### config.mk
export PLATFORM = ihp-sg13g2
export DESIGN_NAME = sync_pchb_merge_flat
export DESIGN_NICKNAME = d
export VERILOG_FILES = /design/src/rtl/sync_pchb_merge_if.sv /design/src/rtl/sync_pchb_merge.sv /design/src/flat_wrapper.sv
export SDC_FILE = /design/constraint.sdc
export NUM_CORES = 1
export LEC_CHECK = 0
export BUFFER_PORTS_ARGS = -buffer_cell sg13g2_buf_2
export CAP_MARGIN = 5
export CORE_AREA = 17 17 80 83
export DETAILED_ROUTE_END_ITERATION = 12
export DIE_AREA = 0 0 97 100
export PLACE_DENSITY = 0.67
export REMOVE_ABC_BUFFERS = 1
export SLEW_MARGIN = 20
export SYNTH_ARGS = -nofsm -noshare
export SYNTH_HDL_FRONTEND = slang
export SYNTH_SLANG_ARGS = --single-unit
export TNS_END_PERCENT = 50
### constraint.sdc
create_clock -name CLK -period 1.1 [get_ports CLK]
set_input_delay 0.055 -clock CLK [delete_from_list [all_inputs] [get_ports CLK]]
set_output_delay 0.055 -clock CLK [all_outputs]
set_load 0.01 [all_outputs]
### src/rtl/sync_pchb_merge_if.sv
// sync_pchb_merge_if
// Bundles the dual-rail channels around the clocked merge.
//   L0, L1     : dual-rail input tokens   (master -> slave)
//   L0e, L1e   : input enables            (slave  -> master)
//   R          : dual-rail merged output  (slave  -> master)
//   Re         : R receiver enable        (master -> slave)
//   SELECT     : dual-rail source token   (slave  -> master)
//   SELECTe    : SELECT receiver enable   (master -> slave)
//   ERR        : sticky illegal-code flag (slave  -> master)
// The merge itself uses the slave modport.
interface sync_pchb_merge_if;
  logic [1:0] L0;
  logic [1:0] L1;
  logic [1:0] R;
  logic [1:0] SELECT;
  logic       L0e;
  logic       L1e;
  logic       Re;
  logic       SELECTe;
  logic       ERR;

  modport master (
    output L0, L1, Re, SELECTe,
    input  L0e, L1e, R, SELECT, ERR
  );

  modport slave (
    input  L0, L1, Re, SELECTe,
    output L0e, L1e, R, SELECT, ERR
  );
endinterface

### src/rtl/sync_pchb_merge.sv
// sync_pchb_merge
// Clocked two-input merge for dual-rail four-phase channels. It arbitrates
// between L0 and L1, forwards the winning token on R and emits a SELECT
// token naming the source input. All asynchronous inputs are synchronized
// and all outputs are registered.
// Ports:
//   CLK   : sole clock, rising edge
//   RESET : asynchronous, active-high
//   ch    : channel bundle (slave side), see sync_pchb_merge_if
// Parameter:
//   SYNC_STAGES : synchronizer depth for L0, L1, Re, SELECTe (1..3)
//
// state      | meaning
// -----------+--------------------------------------------------------
// ST_IDLE    | both enables high, outputs neutral, waiting for a token
// ST_SEND    | winner forwarded on R/SELECT, waiting for Re/SELECTe low
// ST_RELEASE | outputs neutral, waiting for receivers ready and the
//            | winner's input back to neutral
module sync_pchb_merge #(
  parameter int SYNC_STAGES = 2
) (
  input  logic          CLK,
  input  logic          RESET,
  sync_pchb_merge_if.slave ch
);

  typedef enum logic [1:0] {ST_IDLE, ST_SEND, ST_RELEASE} state_t;

  // Synchronizer chain, one 6-bit word per stage: {SELECTe, Re, L1, L0}.
  logic [5:0] sync_q [SYNC_STAGES];

  always_ff @(posedge CLK or posedge RESET) begin
    if (RESET) begin
      for (int i = 0; i < SYNC_STAGES; i++) sync_q[i] <= 6'b0;
    end else begin
      sync_q[0] <= {ch.SELECTe, ch.Re, ch.L1, ch.L0};
      for (int i = 1; i < SYNC_STAGES; i++) sync_q[i] <= sync_q[i-1];
    end
  end

  logic [1:0] s_l0, s_l1;
  logic       s_re, s_sele;

  assign s_l0   = sync_q[SYNC_STAGES-1][1:0];
  assign s_l1   = sync_q[SYNC_STAGES-1][3:2];
  assign s_re   = sync_q[SYNC_STAGES-1][4];
  assign s_sele = sync_q[SYNC_STAGES-1][5];

  logic v0, v1, bad0, bad1;
  assign v0   = s_l0[1] ^ s_l0[0];
  assign v1   = s_l1[1] ^ s_l1[0];
  assign bad0 = &s_l0;
  assign bad1 = &s_l1;

  state_t     state_q, state_d;
  logic [1:0] r_q, r_d, sel_q, sel_d;
  logic       l0e_q, l0e_d, l1e_q, l1e_d;
  logic       win_q, win_d, last_q, last_d, err_q, err_d;

  logic go, drop, rel, grant1;

  // L1 takes a contended grant unless it won the previous token.
  assign grant1 = v1 & (~v0 | ~last_q);
  assign go     = s_re & s_sele & (v0 | v1);
  assign drop   = ~s_re & ~s_sele;
  assign rel    = s_re & s_sele & (win_q ? (s_l1 == 2'b00) : (s_l0 == 2'b00));

  always_ff @(posedge CLK or posedge RESET) begin
    if (RESET) begin
      state_q <= ST_IDLE;
      r_q     <= 2'b00;
      sel_q   <= 2'b00;
      l0e_q   <= 1'b1;
      l1e_q   <= 1'b1;
      win_q   <= 1'b0;
      last_q  <= 1'b0;
      err_q   <= 1'b0;
    end else begin
      state_q <= state_d;
      r_q     <= r_d;
      sel_q   <= sel_d;
      l0e_q   <= l0e_d;
      l1e_q   <= l1e_d;
      win_q   <= win_d;
      last_q  <= last_d;
      err_q   <= err_d;
    end
  end

  always_comb begin
    state_d = state_q;
    case (state_q)
      ST_IDLE:    if (go)   state_d = ST_SEND;
      ST_SEND:    if (drop) state_d = ST_RELEASE;
      ST_RELEASE: if (rel)  state_d = ST_IDLE;
      default:              state_d = ST_IDLE;
    endcase
  end

  // Next values of the registered outputs; they only move on the same
  // transitions as the state, so R and SELECT always change together.
  always_comb begin
    r_d    = r_q;
    sel_d  = sel_q;
    l0e_d  = l0e_q;
    l1e_d  = l1e_q;
    win_d  = win_q;
    last_d = last_q;
    err_d  = err_q | bad0 | bad1;
    case (state_q)
      ST_IDLE: begin
        if (go) begin
          win_d = grant1;
          r_d   = grant1 ? s_l1 : s_l0;
          sel_d = grant1 ? 2'b10 : 2'b01;
          l0e_d = grant1;
          l1e_d = ~grant1;
        end
      end
      ST_SEND: begin
        if (drop) begin
          r_d   = 2'b00;
          sel_d = 2'b00;
        end
      end
      ST_RELEASE: begin
        if (rel) begin
          l0e_d  = 1'b1;
          l1e_d  = 1'b1;
          last_d = win_q;
        end
      end
      default: begin
        r_d   = 2'b00;
        sel_d = 2'b00;
      end
    endcase
  end

  assign ch.R      = r_q;
  assign ch.SELECT = sel_q;
  assign ch.L0e    = l0e_q;
  assign ch.L1e    = l1e_q;
  assign ch.ERR    = err_q;

endmodule

### src/flat_wrapper.sv
// flat-port wrapper written by rule: the top's interface ports become plain ports
module sync_pchb_merge_flat 
#(
  parameter int SYNC_STAGES = 2
)
  (CLK, RESET, ch_L0, ch_L1, ch_Re, ch_SELECTe, ch_L0e, ch_L1e, ch_R, ch_SELECT, ch_ERR);
  sync_pchb_merge_if ch_i ();
  input  logic CLK;
  input  logic RESET;
  input wire logic [$bits(ch_i.L0)-1:0] ch_L0;
  input wire logic [$bits(ch_i.L1)-1:0] ch_L1;
  input wire logic [$bits(ch_i.Re)-1:0] ch_Re;
  input wire logic [$bits(ch_i.SELECTe)-1:0] ch_SELECTe;
  output wire logic [$bits(ch_i.L0e)-1:0] ch_L0e;
  output wire logic [$bits(ch_i.L1e)-1:0] ch_L1e;
  output wire logic [$bits(ch_i.R)-1:0] ch_R;
  output wire logic [$bits(ch_i.SELECT)-1:0] ch_SELECT;
  output wire logic [$bits(ch_i.ERR)-1:0] ch_ERR;
  assign ch_i.L0 = ch_L0;
  assign ch_i.L1 = ch_L1;
  assign ch_i.Re = ch_Re;
  assign ch_i.SELECTe = ch_SELECTe;
  assign ch_L0e = ch_i.L0e;
  assign ch_L1e = ch_i.L1e;
  assign ch_R = ch_i.R;
  assign ch_SELECT = ch_i.SELECT;
  assign ch_ERR = ch_i.ERR;
  sync_pchb_merge #(.SYNC_STAGES(SYNC_STAGES)) u_core (.CLK(CLK), .RESET(RESET), .ch(ch_i));
endmodule
### ihp-sg13g2_excerpts/config.mk
# Some lines of ihp-sg13g2/config.mk
# The design's config.mk overrides what is set with ?=.
export DONT_USE_CELLS += \
sg13g2_lgcp_1 \
sg13g2_sighold \
sg13g2_slgcp_1 \
sg13g2_dfrbp_2
export IO_PLACER_V ?= Metal2
export IO_PLACER_H ?= Metal3
export MIN_ROUTING_LAYER    ?= Metal2
export MAX_ROUTING_LAYER    ?= Metal5
### ihp-sg13g2_excerpts/tech.lef
# Some lines of ihp-sg13g2/lef/sg13g2_tech.lef
LAYER Metal1
  TYPE ROUTING ;
  DIRECTION HORIZONTAL ;
  PITCH 0.42 ;
  WIDTH 0.16 ;
END Metal1
LAYER Metal2
  TYPE ROUTING ;
  DIRECTION VERTICAL ;
  PITCH 0.48 ;
  WIDTH 0.20 ;
END Metal2
LAYER Metal3
  TYPE ROUTING ;
  DIRECTION HORIZONTAL ;
  PITCH 0.42 ;
  WIDTH 0.20 ;
END Metal3
LAYER Metal4
  TYPE ROUTING ;
  DIRECTION VERTICAL ;
  PITCH 0.48 ;
  WIDTH 0.20 ;
END Metal4
LAYER Metal5
  TYPE ROUTING ;
  DIRECTION HORIZONTAL ;
  PITCH 0.42 ;
  WIDTH 0.20 ;
END Metal5
# Some lines of ihp-sg13g2/lef/sg13g2_stdcell.lef
SITE CoreSite
  CLASS CORE ;
  SIZE 0.48 BY 3.78 ;
END CoreSite
### ihp-sg13g2_excerpts/setRC.tcl
# Some lines of ihp-sg13g2/setRC.tcl
# Resistance in kohm and capacitance in pF, per um of wire. Final timing uses extracted values instead.
set_layer_rc -layer Metal2 -resistance 2.53519E-03 -capacitance 1.69121E-04
set_layer_rc -layer Metal3 -resistance 1.54329E-03 -capacitance 1.82832E-04
set_layer_rc -layer Metal4 -resistance 6.31424E-04 -capacitance 1.66454E-04
set_layer_rc -layer Metal5 -resistance 6.84051E-04 -capacitance 8.57431E-05
set_wire_rc -signal -resistance 2.07259E-03 -capacitance 1.73072E-04
set_wire_rc -clock -resistance 2.48603E-03 -capacitance 1.44812E-04
### ihp-sg13g2_excerpts/cells.lib
/* Parts of the Liberty data used for synthesis and timing (excerpt, values as in the source). It
   holds, for a selection of cell families, the type with the most instances after synthesis (run
   1). Some cells of the worst setup path after layout (run 1) are included. Some of that path's
   arcs have their delay table, with only the index points near the path's slews and loads. Where
   several tables fit an arc's edges, the slowest sets its delay; tables that set no delay on this
   path are left out. Everything else is left out. */
/* ihp-sg13g2/lib/sg13g2_stdcell_typ_1p20V_25C.lib */
library (sg13g2_stdcell_typ_1p20V_25C) {
  delay_model : table_lookup;
  capacitive_load_unit (1,pf);
  leakage_power_unit : "1pW";
  time_unit : "1ns";
  voltage_unit : "1V";
  nom_temperature : 25;
  nom_voltage : 1.2;
  operating_conditions (sg13g2_stdcell_typ_1p20V_25C) {
    process : 1;
    temperature : 25;
    voltage : 1.2;
  }
  lu_table_template (TIMING_DELAY_7x7ds1) {
    variable_1 : input_net_transition;
    variable_2 : total_output_net_capacitance;
  }
  cell (sg13g2_a21o_1) {
    area : 12.7008;
    cell_leakage_power : 158.296;
    pin (X) {
      direction : "output";
      function : "((A1*A2)+B1)";
      timing () {
        related_pin : "A2";
        timing_sense : positive_unate;
        timing_type : combinational;
        when : "!B1";
        cell_rise (TIMING_DELAY_7x7ds1) {
          index_1 ("0.0966, 0.174");
          index_2 ("0.001, 0.0234, 0.039");
          values ( \
            "0.117911, 0.188922, 0.232824", \
            "0.142171, 0.214277, 0.258252" \
          );
        }
      }
    }
    pin (A1) {
      direction : "input";
      capacitance : 0.00271758;
    }
    pin (A2) {
      direction : "input";
      capacitance : 0.00280734;
    }
    pin (B1) {
      direction : "input";
      capacitance : 0.00263163;
    }
  }
  cell (sg13g2_a21oi_2) {
    area : 14.5152;
    pin (Y) {
      direction : "output";
      function : "!((A1*A2)+B1)";
      timing () {
        related_pin : "A2";
        timing_sense : negative_unate;
        timing_type : combinational;
        cell_fall (TIMING_DELAY_7x7ds1) {
          index_1 ("0.0966, 0.174, 0.3294");
          index_2 ("0.001, 0.0468, 0.078");
          values ( \
            "0.0687005, 0.175312, 0.239961", \
            "0.0866366, 0.20758, 0.274904", \
            "0.11129, 0.26087, 0.336004" \
          );
        }
      }
    }
    pin (A1) {
      direction : "input";
      capacitance : 0.00581304;
    }
    pin (A2) {
      direction : "input";
      capacitance : 0.00608028;
    }
    pin (B1) {
      direction : "input";
      capacitance : 0.00564011;
    }
  }
  cell (sg13g2_a22oi_1) {
    area : 10.8486;
    pin (Y) {
      direction : "output";
      function : "!((A1*A2)+(B1*B2))";
      timing () {
        related_pin : "A2";
        timing_sense : negative_unate;
        timing_type : combinational;
        when : "(A1 * B1)";
        cell_rise (TIMING_DELAY_7x7ds1) {
          index_1 ("0.0186, 0.0966");
          index_2 ("0.001, 0.0234");
          values ( \
            "0.0613914, 0.19217", \
            "0.0914372, 0.225951" \
          );
        }
      }
    }
    pin (A1) {
      direction : "input";
      capacitance : 0.00310361;
    }
    pin (A2) {
      direction : "input";
      capacitance : 0.00309569;
    }
    pin (B1) {
      direction : "input";
      capacitance : 0.00303787;
    }
    pin (B2) {
      direction : "input";
      capacitance : 0.00301539;
    }
  }
  cell (sg13g2_dfrbpq_1) {
    area : 48.9888;
    cell_leakage_power : 510.516;
    pin (Q) {
      direction : "output";
      function : "IQ";
      timing () {
        related_pin : "CLK";
        timing_sense : non_unate;
        timing_type : rising_edge;
        cell_rise (TIMING_DELAY_7x7ds1) {
          index_1 ("0.0186, 0.0966, 0.174");
          index_2 ("0.0234, 0.039");
          values ( \
            "0.221556, 0.264872", \
            "0.259702, 0.303134", \
            "0.28525, 0.328671" \
          );
        }
      }
    }
    pin (CLK) {
      direction : "input";
      capacitance : 0.00276968;
    }
    pin (D) {
      direction : "input";
      capacitance : 0.00141962;
    }
    pin (RESET_B) {
      direction : "input";
      capacitance : 0.00508666;
    }
    ff (IQ,IQN) {
      clear : "RESET_B'";
      clocked_on : "CLK";
      next_state : "D";
    }
  }
  cell (sg13g2_inv_1) {
    area : 5.4432;
    cell_leakage_power : 63.0032;
    pin (Y) {
      direction : "output";
      function : "!(A)";
    }
    pin (A) {
      direction : "input";
      capacitance : 0.00286745;
    }
  }
  cell (sg13g2_nand2b_1) {
    area : 9.072;
    cell_leakage_power : 128.618;
    pin (Y) {
      direction : "output";
      function : "!(!A_N*B)";
    }
    pin (A_N) {
      direction : "input";
      capacitance : 0.00224218;
    }
    pin (B) {
      direction : "input";
      capacitance : 0.00302537;
    }
  }
  cell (sg13g2_nor2_1) {
    area : 7.2576;
    cell_leakage_power : 82.9235;
    pin (Y) {
      direction : "output";
      function : "!(A+B)";
    }
    pin (A) {
      direction : "input";
      capacitance : 0.00304068;
    }
    pin (B) {
      direction : "input";
      capacitance : 0.00291906;
    }
  }
  cell (sg13g2_xnor2_1) {
    area : 14.5152;
    pin (Y) {
      direction : "output";
      function : "!(A^B)";
      timing () {
        related_pin : "A";
        timing_sense : non_unate;
        timing_type : combinational;
        cell_rise (TIMING_DELAY_7x7ds1) {
          index_1 ("0.0966, 0.174, 0.3294");
          index_2 ("0.001, 0.0234");
          values ( \
            "0.0819378, 0.218583", \
            "0.0990472, 0.246367", \
            "0.12188, 0.295512" \
          );
        }
      }
    }
    pin (A) {
      direction : "input";
      capacitance : 0.00562179;
    }
    pin (B) {
      direction : "input";
      capacitance : 0.00508831;
    }
  }
}
# Cells and area after synthesis (run 1), for the excerpt's cell types
# synth_cells_by_type
cell_type	count	total_area_um2
dfrbpq_1	23	1126.7
a21o_1	7	88.9
nor2_1	7	50.8
inv_1	6	32.7
nand2b_1	4	36.3
a22oi_1	3	32.5
xnor2_1	2	29.0
a21oi_2	1	14.5
types not in the excerpt (12)	25	283.0
total	78	1694.5

# Slew, load and delay along the final worst setup path (run 1)
# Loads are pin plus wire capacitance. Wire resistance can move a delay away from a plain table lookup.
# layout_path_start
path_kind	register -> register
launch_clock_arrival_ns	0.1997
# layout_arcs
cell_type	pins	edge_in_out	input_wire_delay_ns	input_transition_ns	fanout	load_cap_pF	cell_delay_ns
dfrbpq_1	CLK -> Q	rise -> rise	0.0000	0.0663	7	0.0327	0.2705
xnor2_1	A -> Y	rise -> rise	0.0002	0.1380	2	0.0100	0.1486
a21oi_2	A2 -> Y	rise -> fall	0.0000	0.1290	4	0.0204	0.1239
a22oi_1	A2 -> Y	fall -> rise	0.0001	0.0947	2	0.0110	0.1509
a21o_1	A2 -> X	rise -> rise	0.0001	0.1299	1	0.0032	0.1354
# layout_path_end
arrival_ns	1.0296
required_ns	1.1840
setup_slack_ns	0.1544

==> flow_summary.json, run 1 <==
{
  "crit_arrival_ns": 1.03,
  "cts_max_level": 2,
  "synthMostInstantiatedCell": "dfrbpq_1",
  "final_cells": 108,
  "cts_tree": "done",
  "port_buffers": 14,
  "setup_ws_ns": 0.154,
  "status": "finished clean",
  "viasPerCell": 5.84,
  "setup.worst_path.start_class": "register",
  "crit_chain": "xnor2_1 -> a21oi_2 -> a22oi_1 -> a21o_1",
  "cts_setup_buffers": 0,
  "cpPeakStageDelay_ns": 0.27,
  "cts-root-buf": "buf_2",
  "slew_headroom_pct": 91.0,
  "coreArea_um2": 3770,
  "cp_slowest_cell": "dfrbpq_1",
  "cp.required_ns": 1.18,
  "dp_cells": 96,
  "use_metal2_pct": 10.9,
  "synth_cell_type_count": 20,
  "cts.clk_slew.worst_paths_ns": 0.07,
  "hold_path.class": "primary input to asynchronous set/reset pin",
  "drv_slew": 0,
  "synthFlopType": "dfrbpq_1",
  "syn_area_um2": 1690,
  "cts_buffers": 5,
  "synth_top_area_share_pct": 66.5,
  "overflow": 0,
  "well_tap_count": 0,
  "metal2_length_um": 1290,
  "routed-wl-metal3_um": 968,
  "synth.yosys.warnings": 1,
  "ys_seq_area_share_pct": 66.5,
  "drtAntennaViolNets": 0,
  "wl_metal4_um": 36,
  "rsz0062_at_grt": "no",
  "grtUsagemetal3_pct": 6.08,
  "critPathBufInv": 0,
  "post-place-ws_ns": 0.206,
  "first_global_vias": 670,
  "route.detailed.drc": 0,
  "grt_max_degree": 9,
  "fmax_mhz": 1060,
  "finalCritPeriodShare_pct": 86.0,
  "p_leak_nw": 124,
  "first_pass_iters": 4,
  "avgSynthCellArea_um2": 21.7,
  "cap_violations": 0,
  "metal4_usage_pct": 0,
  "wl_per_cell_um": 21.2,
  "die_w_um": 97,
  "grt_use_total_pct": 4.06,
  "setup_viol": 0,
  "worstSetupPathType": "register to register",
  "cts_buffer_depth": 2,
  "gp_congestion": 0.475,
  "hold_viol_final": 0,
  "worst_setup_path_end_kind": "register",
  "wl_um": 2290,
  "antennaDiodeCount": 0,
  "netlist_instances": 78,
  "grt_antenna_before_repair": 0,
  "cp_top_family": "compound AO/OA/AOI/OAI gates",
  "min_period_ns": 0.946,
  "cts_sinks": 23,
  "grt_busiest_layer": "Metal2",
  "final_layout_size_suffix_gt1_share_pct": 20.4,
  "worstPathMaxFanout": 7,
  "peakVddDrop_uv": 6370,
  "fp.dieH_um": 100,
  "die-area_um2": 9700,
  "start_util_pct": 44.9,
  "worstSkewPairLatency_ns": 0.20,
  "synth_common_cells": "23 x dfrbpq_1, 7 x a21o_1, 7 x nor2_1",
  "fanout_violations": 0,
  "rows": 16,
  "tightest_slew_ns": 0.225,
  "vias": 631,
  "grt_pass1_wl_um": 4000,
  "fin_worst_skew_ns": 0.00689,
  "holdWs_ns": 0.124,
  "tns_ns": 0,
  "yosysTopAreaCell": "dfrbpq_1",
  "ios": 15,
  "powerDensity_nw_per_um2": 979,
  "power_mw": 1.96,
  "drt_iter0_markers": 25,
  "syn2layout_area_growth_pct": 18.0,
  "synth_seq_cells": 23,
  "finalNetCount": 117,
  "hpwl_um": 1670,
  "synth.area.top_cells": "dfrbpq_1 66%, a21o_1 5.2%, mux2_1 3.2%"
}
kinds of logic (layout without fill, tap and decap cells):
family / count (synthesis) / after routing / share of synthesized area [%]
and+or+nand+nor: 22 / 22 / 11.8
muxes: 3 / 3 / 3.21
xor gates and xnor gates: 3 / 3 / 2.57
DFF: 23 / 23 / 66.5
AOI/OAI and AO/OA: 21 / 21 / 14.0
buffers and inverters: 6 / 36 / 1.93
layout make-up:
| type | count | area (µm²) |
|---|---|---|
| fill | 197 | 1770 |
| sequential | 23 | 1130 |
| clock inverter | 1 | 5.44 |
| multi-input combinational | 49 | 535 |
| timing repair buffer | 24 | 254 |
| inverter | 6 | 32.7 |
| clock buffer | 5 | 45.4 |
cell usage in the layout (no fill, tap or decap), drive strengths merged:
cell         synthesis  routed
dfrbpq              23      23
buf                  0      23
nor2                 7       7
a21o                 7       7
inv                  6       7
dlygate4sd3          0       6
a21oi                5       5
nand2b               4       4
o21ai                4       4
nand2                4       4
a22oi                3       3
mux2                 3       3
xnor2                2       2
or2                  2       2
a221oi               2       2
and2                 2       2
xor2                 1       1
and3                 1       1
nor3                 1       1
nor4                 1       1
metrics by stage:
step	cell area [µm²]	utilization [%]
3_3_place_gp	1850	49.0
6_report	2000	53.0
5_1_grt	2000	53.0
3_5_place_dp	1850	49.0
4_1_cts	2000	53.0
2_1_floorplan	1690	-
sequential cells by signal (all words and copies together) (netlist names), 2 cells and up:
register and cells:
u_core.ch.SELECT 2, u_core.state_q 2, u_core.sync_q 6, u_core.s_l1 2
u_core.ch.R 2, u_core.s_l0 2
worst register-to-register path: cells and delay by family, from the launching register on:
kind,cells,stage delay [ns]
DFF,1,0.27
AOI/OAI and AO/OA,3,0.41
xor gates and xnor gates,1,0.15
repair_timing:
action | 4_1_cts | 5_1_grt
endpoints found under the hold margin | 6 | 0
gates resized for setup | 0 | 0
hold buffers | 6 | 0
report_power, final:
group	internal, mW	switching (mW)
combinational	0.170	0.145
sequential	1.31	0.0801
clock	0.0935	0.162
routing by layer:
metal | up-vias | share of wire, %
Metal4 | 0 | 1.6
Metal5 | - | 0
Metal1 | 348 | -
Metal2 | 271 | 56
Metal3 | 12 | 42
final timing paths:
path | cells past startpoint | end | slack (ns) | start
worst max-delay path | 4 | u_core.ch.L0e | 0.15 | u_core.s_l0[0]
worst min-delay path | 2 | u_core.sync_q[10] | 0.12 | RESET
worst max register to register | 4 | u_core.ch.L0e | 0.15 | u_core.s_l0[0]
worst min register to register | 0 | u_core.s_l0[0] | 0.19 | u_core.sync_q[6]
max in group asynchronous | 3 | u_core.s_sele | 0.68 | RESET
min in group CLK | 0 | u_core.s_l0[0] | 0.19 | u_core.sync_q[6]
No activity file was read; power rests on OpenSTA's default activity.
==> inputs of run 2 (changes only) <==
Settings changed: CAP_MARGIN 5 to 20, PLACE_DENSITY 0.67 to 0.69.
Clock period 1.1 ns to 0.8 ns, I/O delays scaled along.
==> flow_summary.json, run 2 (synthesized netlist as in run 1, its figures left out) <==
{
  "hold_viol_final": 0,
  "ff2ff_path_depth": 4,
  "use_metal2_pct": 11.3,
  "final_common_cell": "buf_2",
  "setup.worst_path.start_class": "register",
  "cpPeakStageDelay_ns": 0.22,
  "p_int_mw": 2.19,
  "syn2layout_area_growth_pct": 25.2,
  "final_cells": 118,
  "post-place-ws_ns": -0.0761,
  "r2r_start": "u_core.s_l1[0]",
  "powerDensity_nw_per_um2": 1300,
  "drt_iter0_markers": 76,
  "cts-root-buf": "buf_2",
  "largest_reg_flops": 6,
  "wl_per_cell_um": 21.6,
  "wl_metal4_um": 9,
  "finalCritPeriodShare_pct": 111,
  "power_mw": 2.76,
  "die-area_um2": 9700,
  "place_area_um2": 1920,
  "overflow": 0,
  "cts_max_level": 2,
  "dp_cells": 105,
  "cp_slowest_cell": "dfrbpq_1",
  "viasPerCell": 5.44,
  "crit_chain": "xnor2_1 -> a21oi_2 -> a22oi_1 -> a21o_1",
  "slew_headroom_pct": 92.8,
  "fin_worst_skew_ns": 0.00880,
  "grtUsagemetal3_pct": 6.34,
  "antennaDiodeCount": 0,
  "routed-wl-metal3_um": 1030,
  "cts_tree": "done",
  "combPwrFrac_pct": 18.1,
  "p_leak_nw": 116,
  "sw_frac_of_total_pct": 20.4,
  "cp.required_ns": 0.89,
  "first_global_vias": 679,
  "crit_arrival_ns": 0.98,
  "worstPathMaxFanout": 4,
  "clockPowerShare_pct": 13.0,
  "violations": "setup timing",
  "drv_slew": 0,
  "rsz0062_at_grt": "yes",
  "die_w_um": 97,
  "hpwl_um": 1920,
  "gp_congestion": 0.476,
  "mostFrequentLayoutCells": "22 x buf_2, 20 x dfrbpq_1, 10 x buf_1",
  "ios": 15,
  "fmax_mhz": 1120,
  "rrSetupSlack_ns": -0.09,
  "setup_viol": 8,
  "hold_path.class": "primary input to asynchronous set/reset pin",
  "tightest_slew_ns": 0.181,
  "seqPwrFrac_pct": 68.9,
  "final_util_pct": 56.2,
  "cts_buffer_depth": 2,
  "metal2_length_um": 1510,
  "cap_violations": 0,
  "setup_ws_ns": -0.0893,
  "metal4_usage_pct": 0,
  "grt_max_degree": 9,
  "worstSkewPairLatency_ns": 0.21,
  "port_buffers": 14,
  "fp.dieH_um": 100,
  "route.detailed.drc": 0,
  "vias": 642,
  "finalNetCount": 127,
  "well_tap_count": 0,
  "fin_area_um2": 2120,
  "peakVddDrop_uv": 6830,
  "start_util_pct": 44.9,
  "wl_um": 2550,
  "max_flop_register": "u_core.sync_q",
  "rr_endpoint": "u_core.ch.SELECT[1]",
  "status": "finished, violations left",
  "min_period_ns": 0.889,
  "cts.clk_slew.worst_paths_ns": 0.07,
  "coreArea_um2": 3770,
  "cts_buffers": 5,
  "cts_sinks": 23,
  "final_layout_size_suffix_gt1_share_pct": 28.8,
  "grt_use_total_pct": 4.22,
  "first_pass_iters": 4,
  "worst_setup_path_end_kind": "register",
  "net-switching-power_mw": 0.562,
  "fanout_violations": 0,
  "grt_pass1_wl_um": 4190,
  "worstSetupPathType": "register to register",
  "grt_antenna_before_repair": 0,
  "drtAntennaViolNets": 0,
  "rows": 16,
  "grt_busiest_layer": "Metal2"
}
-- run 2: changes by cell type in the layout (fill, tap and decap cells not counted), moves of 2 or more --
cell	previous run	this run
buf_2	19	22
nor2_2	0	2
dfrbpq_2	0	3
nor2_1	7	5
buf_1	4	10
dfrbpq_1	23	20
-- run 2: how the worst max path moves through the flow --
stage                           to            from  slack, ns
6_report       u_core.ch.SELECT[1]  u_core.s_l1[0]      -0.09
5_1_grt        u_core.ch.SELECT[1]  u_core.s_l0[0]      -0.17
4_1_cts        u_core.ch.SELECT[1]  u_core.s_l0[0]      -0.06
3_5_place_dp         u_core.ch.L1e  u_core.s_l0[0]      -0.08
3_3_place_gp   u_core.ch.SELECT[1]  u_core.s_l0[0]      -0.03
2_1_floorplan        u_core.ch.L0e  u_core.s_l0[0]     -0.009
-- run 2: what timing repair did --
| item | CTS | global route |
|---|---|---|
| gates cloned | 0 | 0 |
| pin swaps | 10 | 2 |
| resized for setup | 3 | 7 |
| endpoints found under the setup margin | 10 | 10 |
| hold endpoints to repair | 6 | 0 |
| setup buffers | 1 | 0 |
| hold buffers | 6 | 0 |
-- run 2: stage by stage --
stage,TNS [ns],hold WS (ns)
3_5_place_dp,-0.408,0.131
2_1_floorplan,-0.0399,0.0722
6_report,-0.572,0.105
3_3_place_gp,-0.101,0.131
5_1_grt,-1.18,0.106
4_1_cts,-0.401,0.107
-- run 2: cell type report --
type / count / area [µm²]
clock inverters: 1 / 5.44
repair buffers: 34 / 348
clock buffers: 5 / 45.4
multi-input cells: 49 / 557
flip-flops and latches: 23 / 1130
fillers: 208 / 1650
inverters: 6 / 32.7
-- run 2: worst max-delay path, delay by kind of cell, from the launching register on --
kind                      cells  cell delay [ns]
DFF                           1             0.22
AOI/OAI and AO/OA             3             0.39
xor gates and xnor gates      1             0.15
-- run 2: per-layer routing --
layer | vias up | part of all wire, %
Metal4 | 0 | 0.35
Metal1 | 368 | -
Metal5 | - | 0
Metal2 | 270 | 59
Metal3 | 4 | 40
-- run 2: power groups by stage --
stage | combinational [mW] | sequential (mW) | clock [mW]
final | 0.498 | 1.90 | 0.359
after global routing | 0.558 | 1.92 | 0.427
after CTS | 0.492 | 1.90 | 0.374
after detailed placement | 0.467 | 1.92 | 0
after global placement | 0.454 | 1.92 | 0
after floorplan | 0.265 | 1.92 | 0
==> inputs of run 3 (changes only) <==
Settings changed: SETUP_SLACK_MARGIN set to 0.5.
==> flow_summary.json, run 3 (synthesized netlist as in run 1, its figures left out) <==
{
  "max_flop_register": "u_core.sync_q",
  "worstPathMaxFanout": 4,
  "post-place-ws_ns": -0.0761,
  "fanout_violations": 0,
  "worstSetupPathType": "register to register",
  "rows": 16,
  "r2r_start": "u_core.s_l0[0]",
  "crit_chain": "xnor2_1 -> a21oi_2 -> a22oi_1 -> a21o_1",
  "cts_sinks": 23,
  "fin_worst_skew_ns": 0.0100,
  "fin_area_um2": 2100,
  "crit_arrival_ns": 0.95,
  "peakVddDrop_uv": 6830,
  "largest_reg_flops": 6,
  "grt_use_total_pct": 4.19,
  "place_area_um2": 1920,
  "start_util_pct": 44.9,
  "vias": 647,
  "rr_endpoint": "u_core.ch.SELECT[1]",
  "cpPeakStageDelay_ns": 0.23,
  "worstSkewPairLatency_ns": 0.20,
  "cts.clk_slew.worst_paths_ns": 0.07,
  "ios": 15,
  "cts_buffers": 5,
  "fp.dieH_um": 100,
  "cts_tree": "done",
  "rrSetupSlack_ns": -0.07,
  "min_period_ns": 0.866,
  "hp-start": "ch_Re",
  "grt_antenna_before_repair": 0,
  "hpwl_um": 1920,
  "setup_ws_ns": -0.0663,
  "antennaDiodeCount": 0,
  "port_buffers": 14,
  "finalNetCount": 127,
  "fmax_mhz": 1150,
  "worst_setup_path_end_kind": "register",
  "grt_pass1_wl_um": 4140,
  "mostFrequentLayoutCells": "20 x buf_2, 17 x dfrbpq_1, 15 x buf_1",
  "die-area_um2": 9700,
  "drt_iter0_markers": 38,
  "cap_violations": 0,
  "status": "finished, violations left",
  "viasPerCell": 5.48,
  "setup_viol": 9,
  "final_layout_size_suffix_gt1_share_pct": 33.1,
  "setup.worst_path.start_class": "register",
  "die_w_um": 97,
  "hold_path.class": "primary input to register",
  "powerDensity_nw_per_um2": 1350,
  "slew_headroom_pct": 92.8,
  "hold_depth": 1,
  "holdWs_ns": -0.0771,
  "tightest_slew_ns": 0.179,
  "min_to": "u_core.sync_q[10]",
  "first_pass_iters": 4,
  "cts_buffer_depth": 2,
  "cts-root-buf": "buf_2",
  "well_tap_count": 0,
  "cp_slowest_cell": "dfrbpq_2",
  "coreArea_um2": 3770,
  "final_common_cell": "buf_2",
  "cp.required_ns": 0.89,
  "wl_per_cell_um": 21.6,
  "cts_max_level": 2,
  "syn2layout_area_growth_pct": 24.0,
  "violations": "hold timing, setup timing",
  "drv_slew": 0,
  "p_leak_nw": 117,
  "drtAntennaViolNets": 0,
  "power_mw": 2.83,
  "wl_um": 2550,
  "finalCritPeriodShare_pct": 108,
  "overflow": 0,
  "first_global_vias": 676,
  "grt_max_degree": 9,
  "rsz0062_at_grt": "yes",
  "final_util_pct": 55.7,
  "ff2ff_path_depth": 4,
  "gp_congestion": 0.476,
  "hold_viol_final": 6,
  "route.detailed.drc": 0
}
## run 3: cell count changes in the layout (fill, tap and decap cells not counted), sizes merged
cell / before / now
dlygate4sd3: 6 / 0
buf: 33 / 39
## run 3: worst max-delay path, delay by kind of cell, from the launching register on
family / cells / cell delay, ns
compound gates: 3 / 0.39
xor+xnor: 1 / 0.13
flops: 1 / 0.23
## run 3: how the worst max path moves through the flow
stage	cells after the start	start	to	slack [ns]
final	4	u_core.s_l0[0]	u_core.ch.SELECT[1]	-0.07
after global routing	4	u_core.s_l0[0]	u_core.ch.SELECT[1]	-0.17
after CTS	4	u_core.s_l0[0]	u_core.ch.SELECT[1]	-0.06
after floorplan	4	u_core.s_l0[0]	u_core.ch.L0e	-0.009
after detailed placement	4	u_core.s_l0[0]	u_core.ch.L1e	-0.08
after global placement	4	u_core.s_l0[0]	u_core.ch.SELECT[1]	-0.03
## run 3: repair_timing
item                                   in CTS  in global routing
pin swaps                                  11                  4
endpoints found under the hold margin       6                  6
setup buffers                               5                  2
setup endpoints to repair                  39                 21
resized for setup                          12                  6
cloned                                      0                  0
## run 3: area by class of cell
class | count | area [µm²]
Clock inverter | 1 | 5.44
Timing Repair Buffer | 34 | 321
Fill cell | 205 | 1670
Multi-Input combinational cell | 49 | 557
Sequential cell | 23 | 1140
Clock buffer | 5 | 45.4
Inverter | 6 | 34.5
## run 3: metal layers
metal | wire [µm] | vias to the layer above | global-route usage (%)
Metal1 | - | 367 | -
Metal4 | 65 | 0 | 0
Metal2 | 1440 | 268 | 11.1
Metal3 | 1050 | 12 | 6.38
Metal5 | 0 | - | 0
## run 3: report_power, final
group / internal, mW / switching (mW)
Sequential: 1.81 / 0.0983
Clock: 0.129 / 0.229
Combinational: 0.313 / 0.247
Total: 2.25 / 0.574
## run 3: metrics by stage
| stage | setup TNS [ns] | cells | hold slack, ns |
|---|---|---|---|
| 2_1_floorplan | -0.0399 | 78 | 0.0722 |
| 3_3_place_gp | -0.101 | 105 | 0.131 |
| 3_5_place_dp | -0.408 | 105 | 0.131 |
| 4_1_cts | -0.378 | 116 | -0.0846 |
| 5_1_grt | -1.18 | 118 | -0.110 |
| 6_report | -0.400 | 118 | -0.0771 |
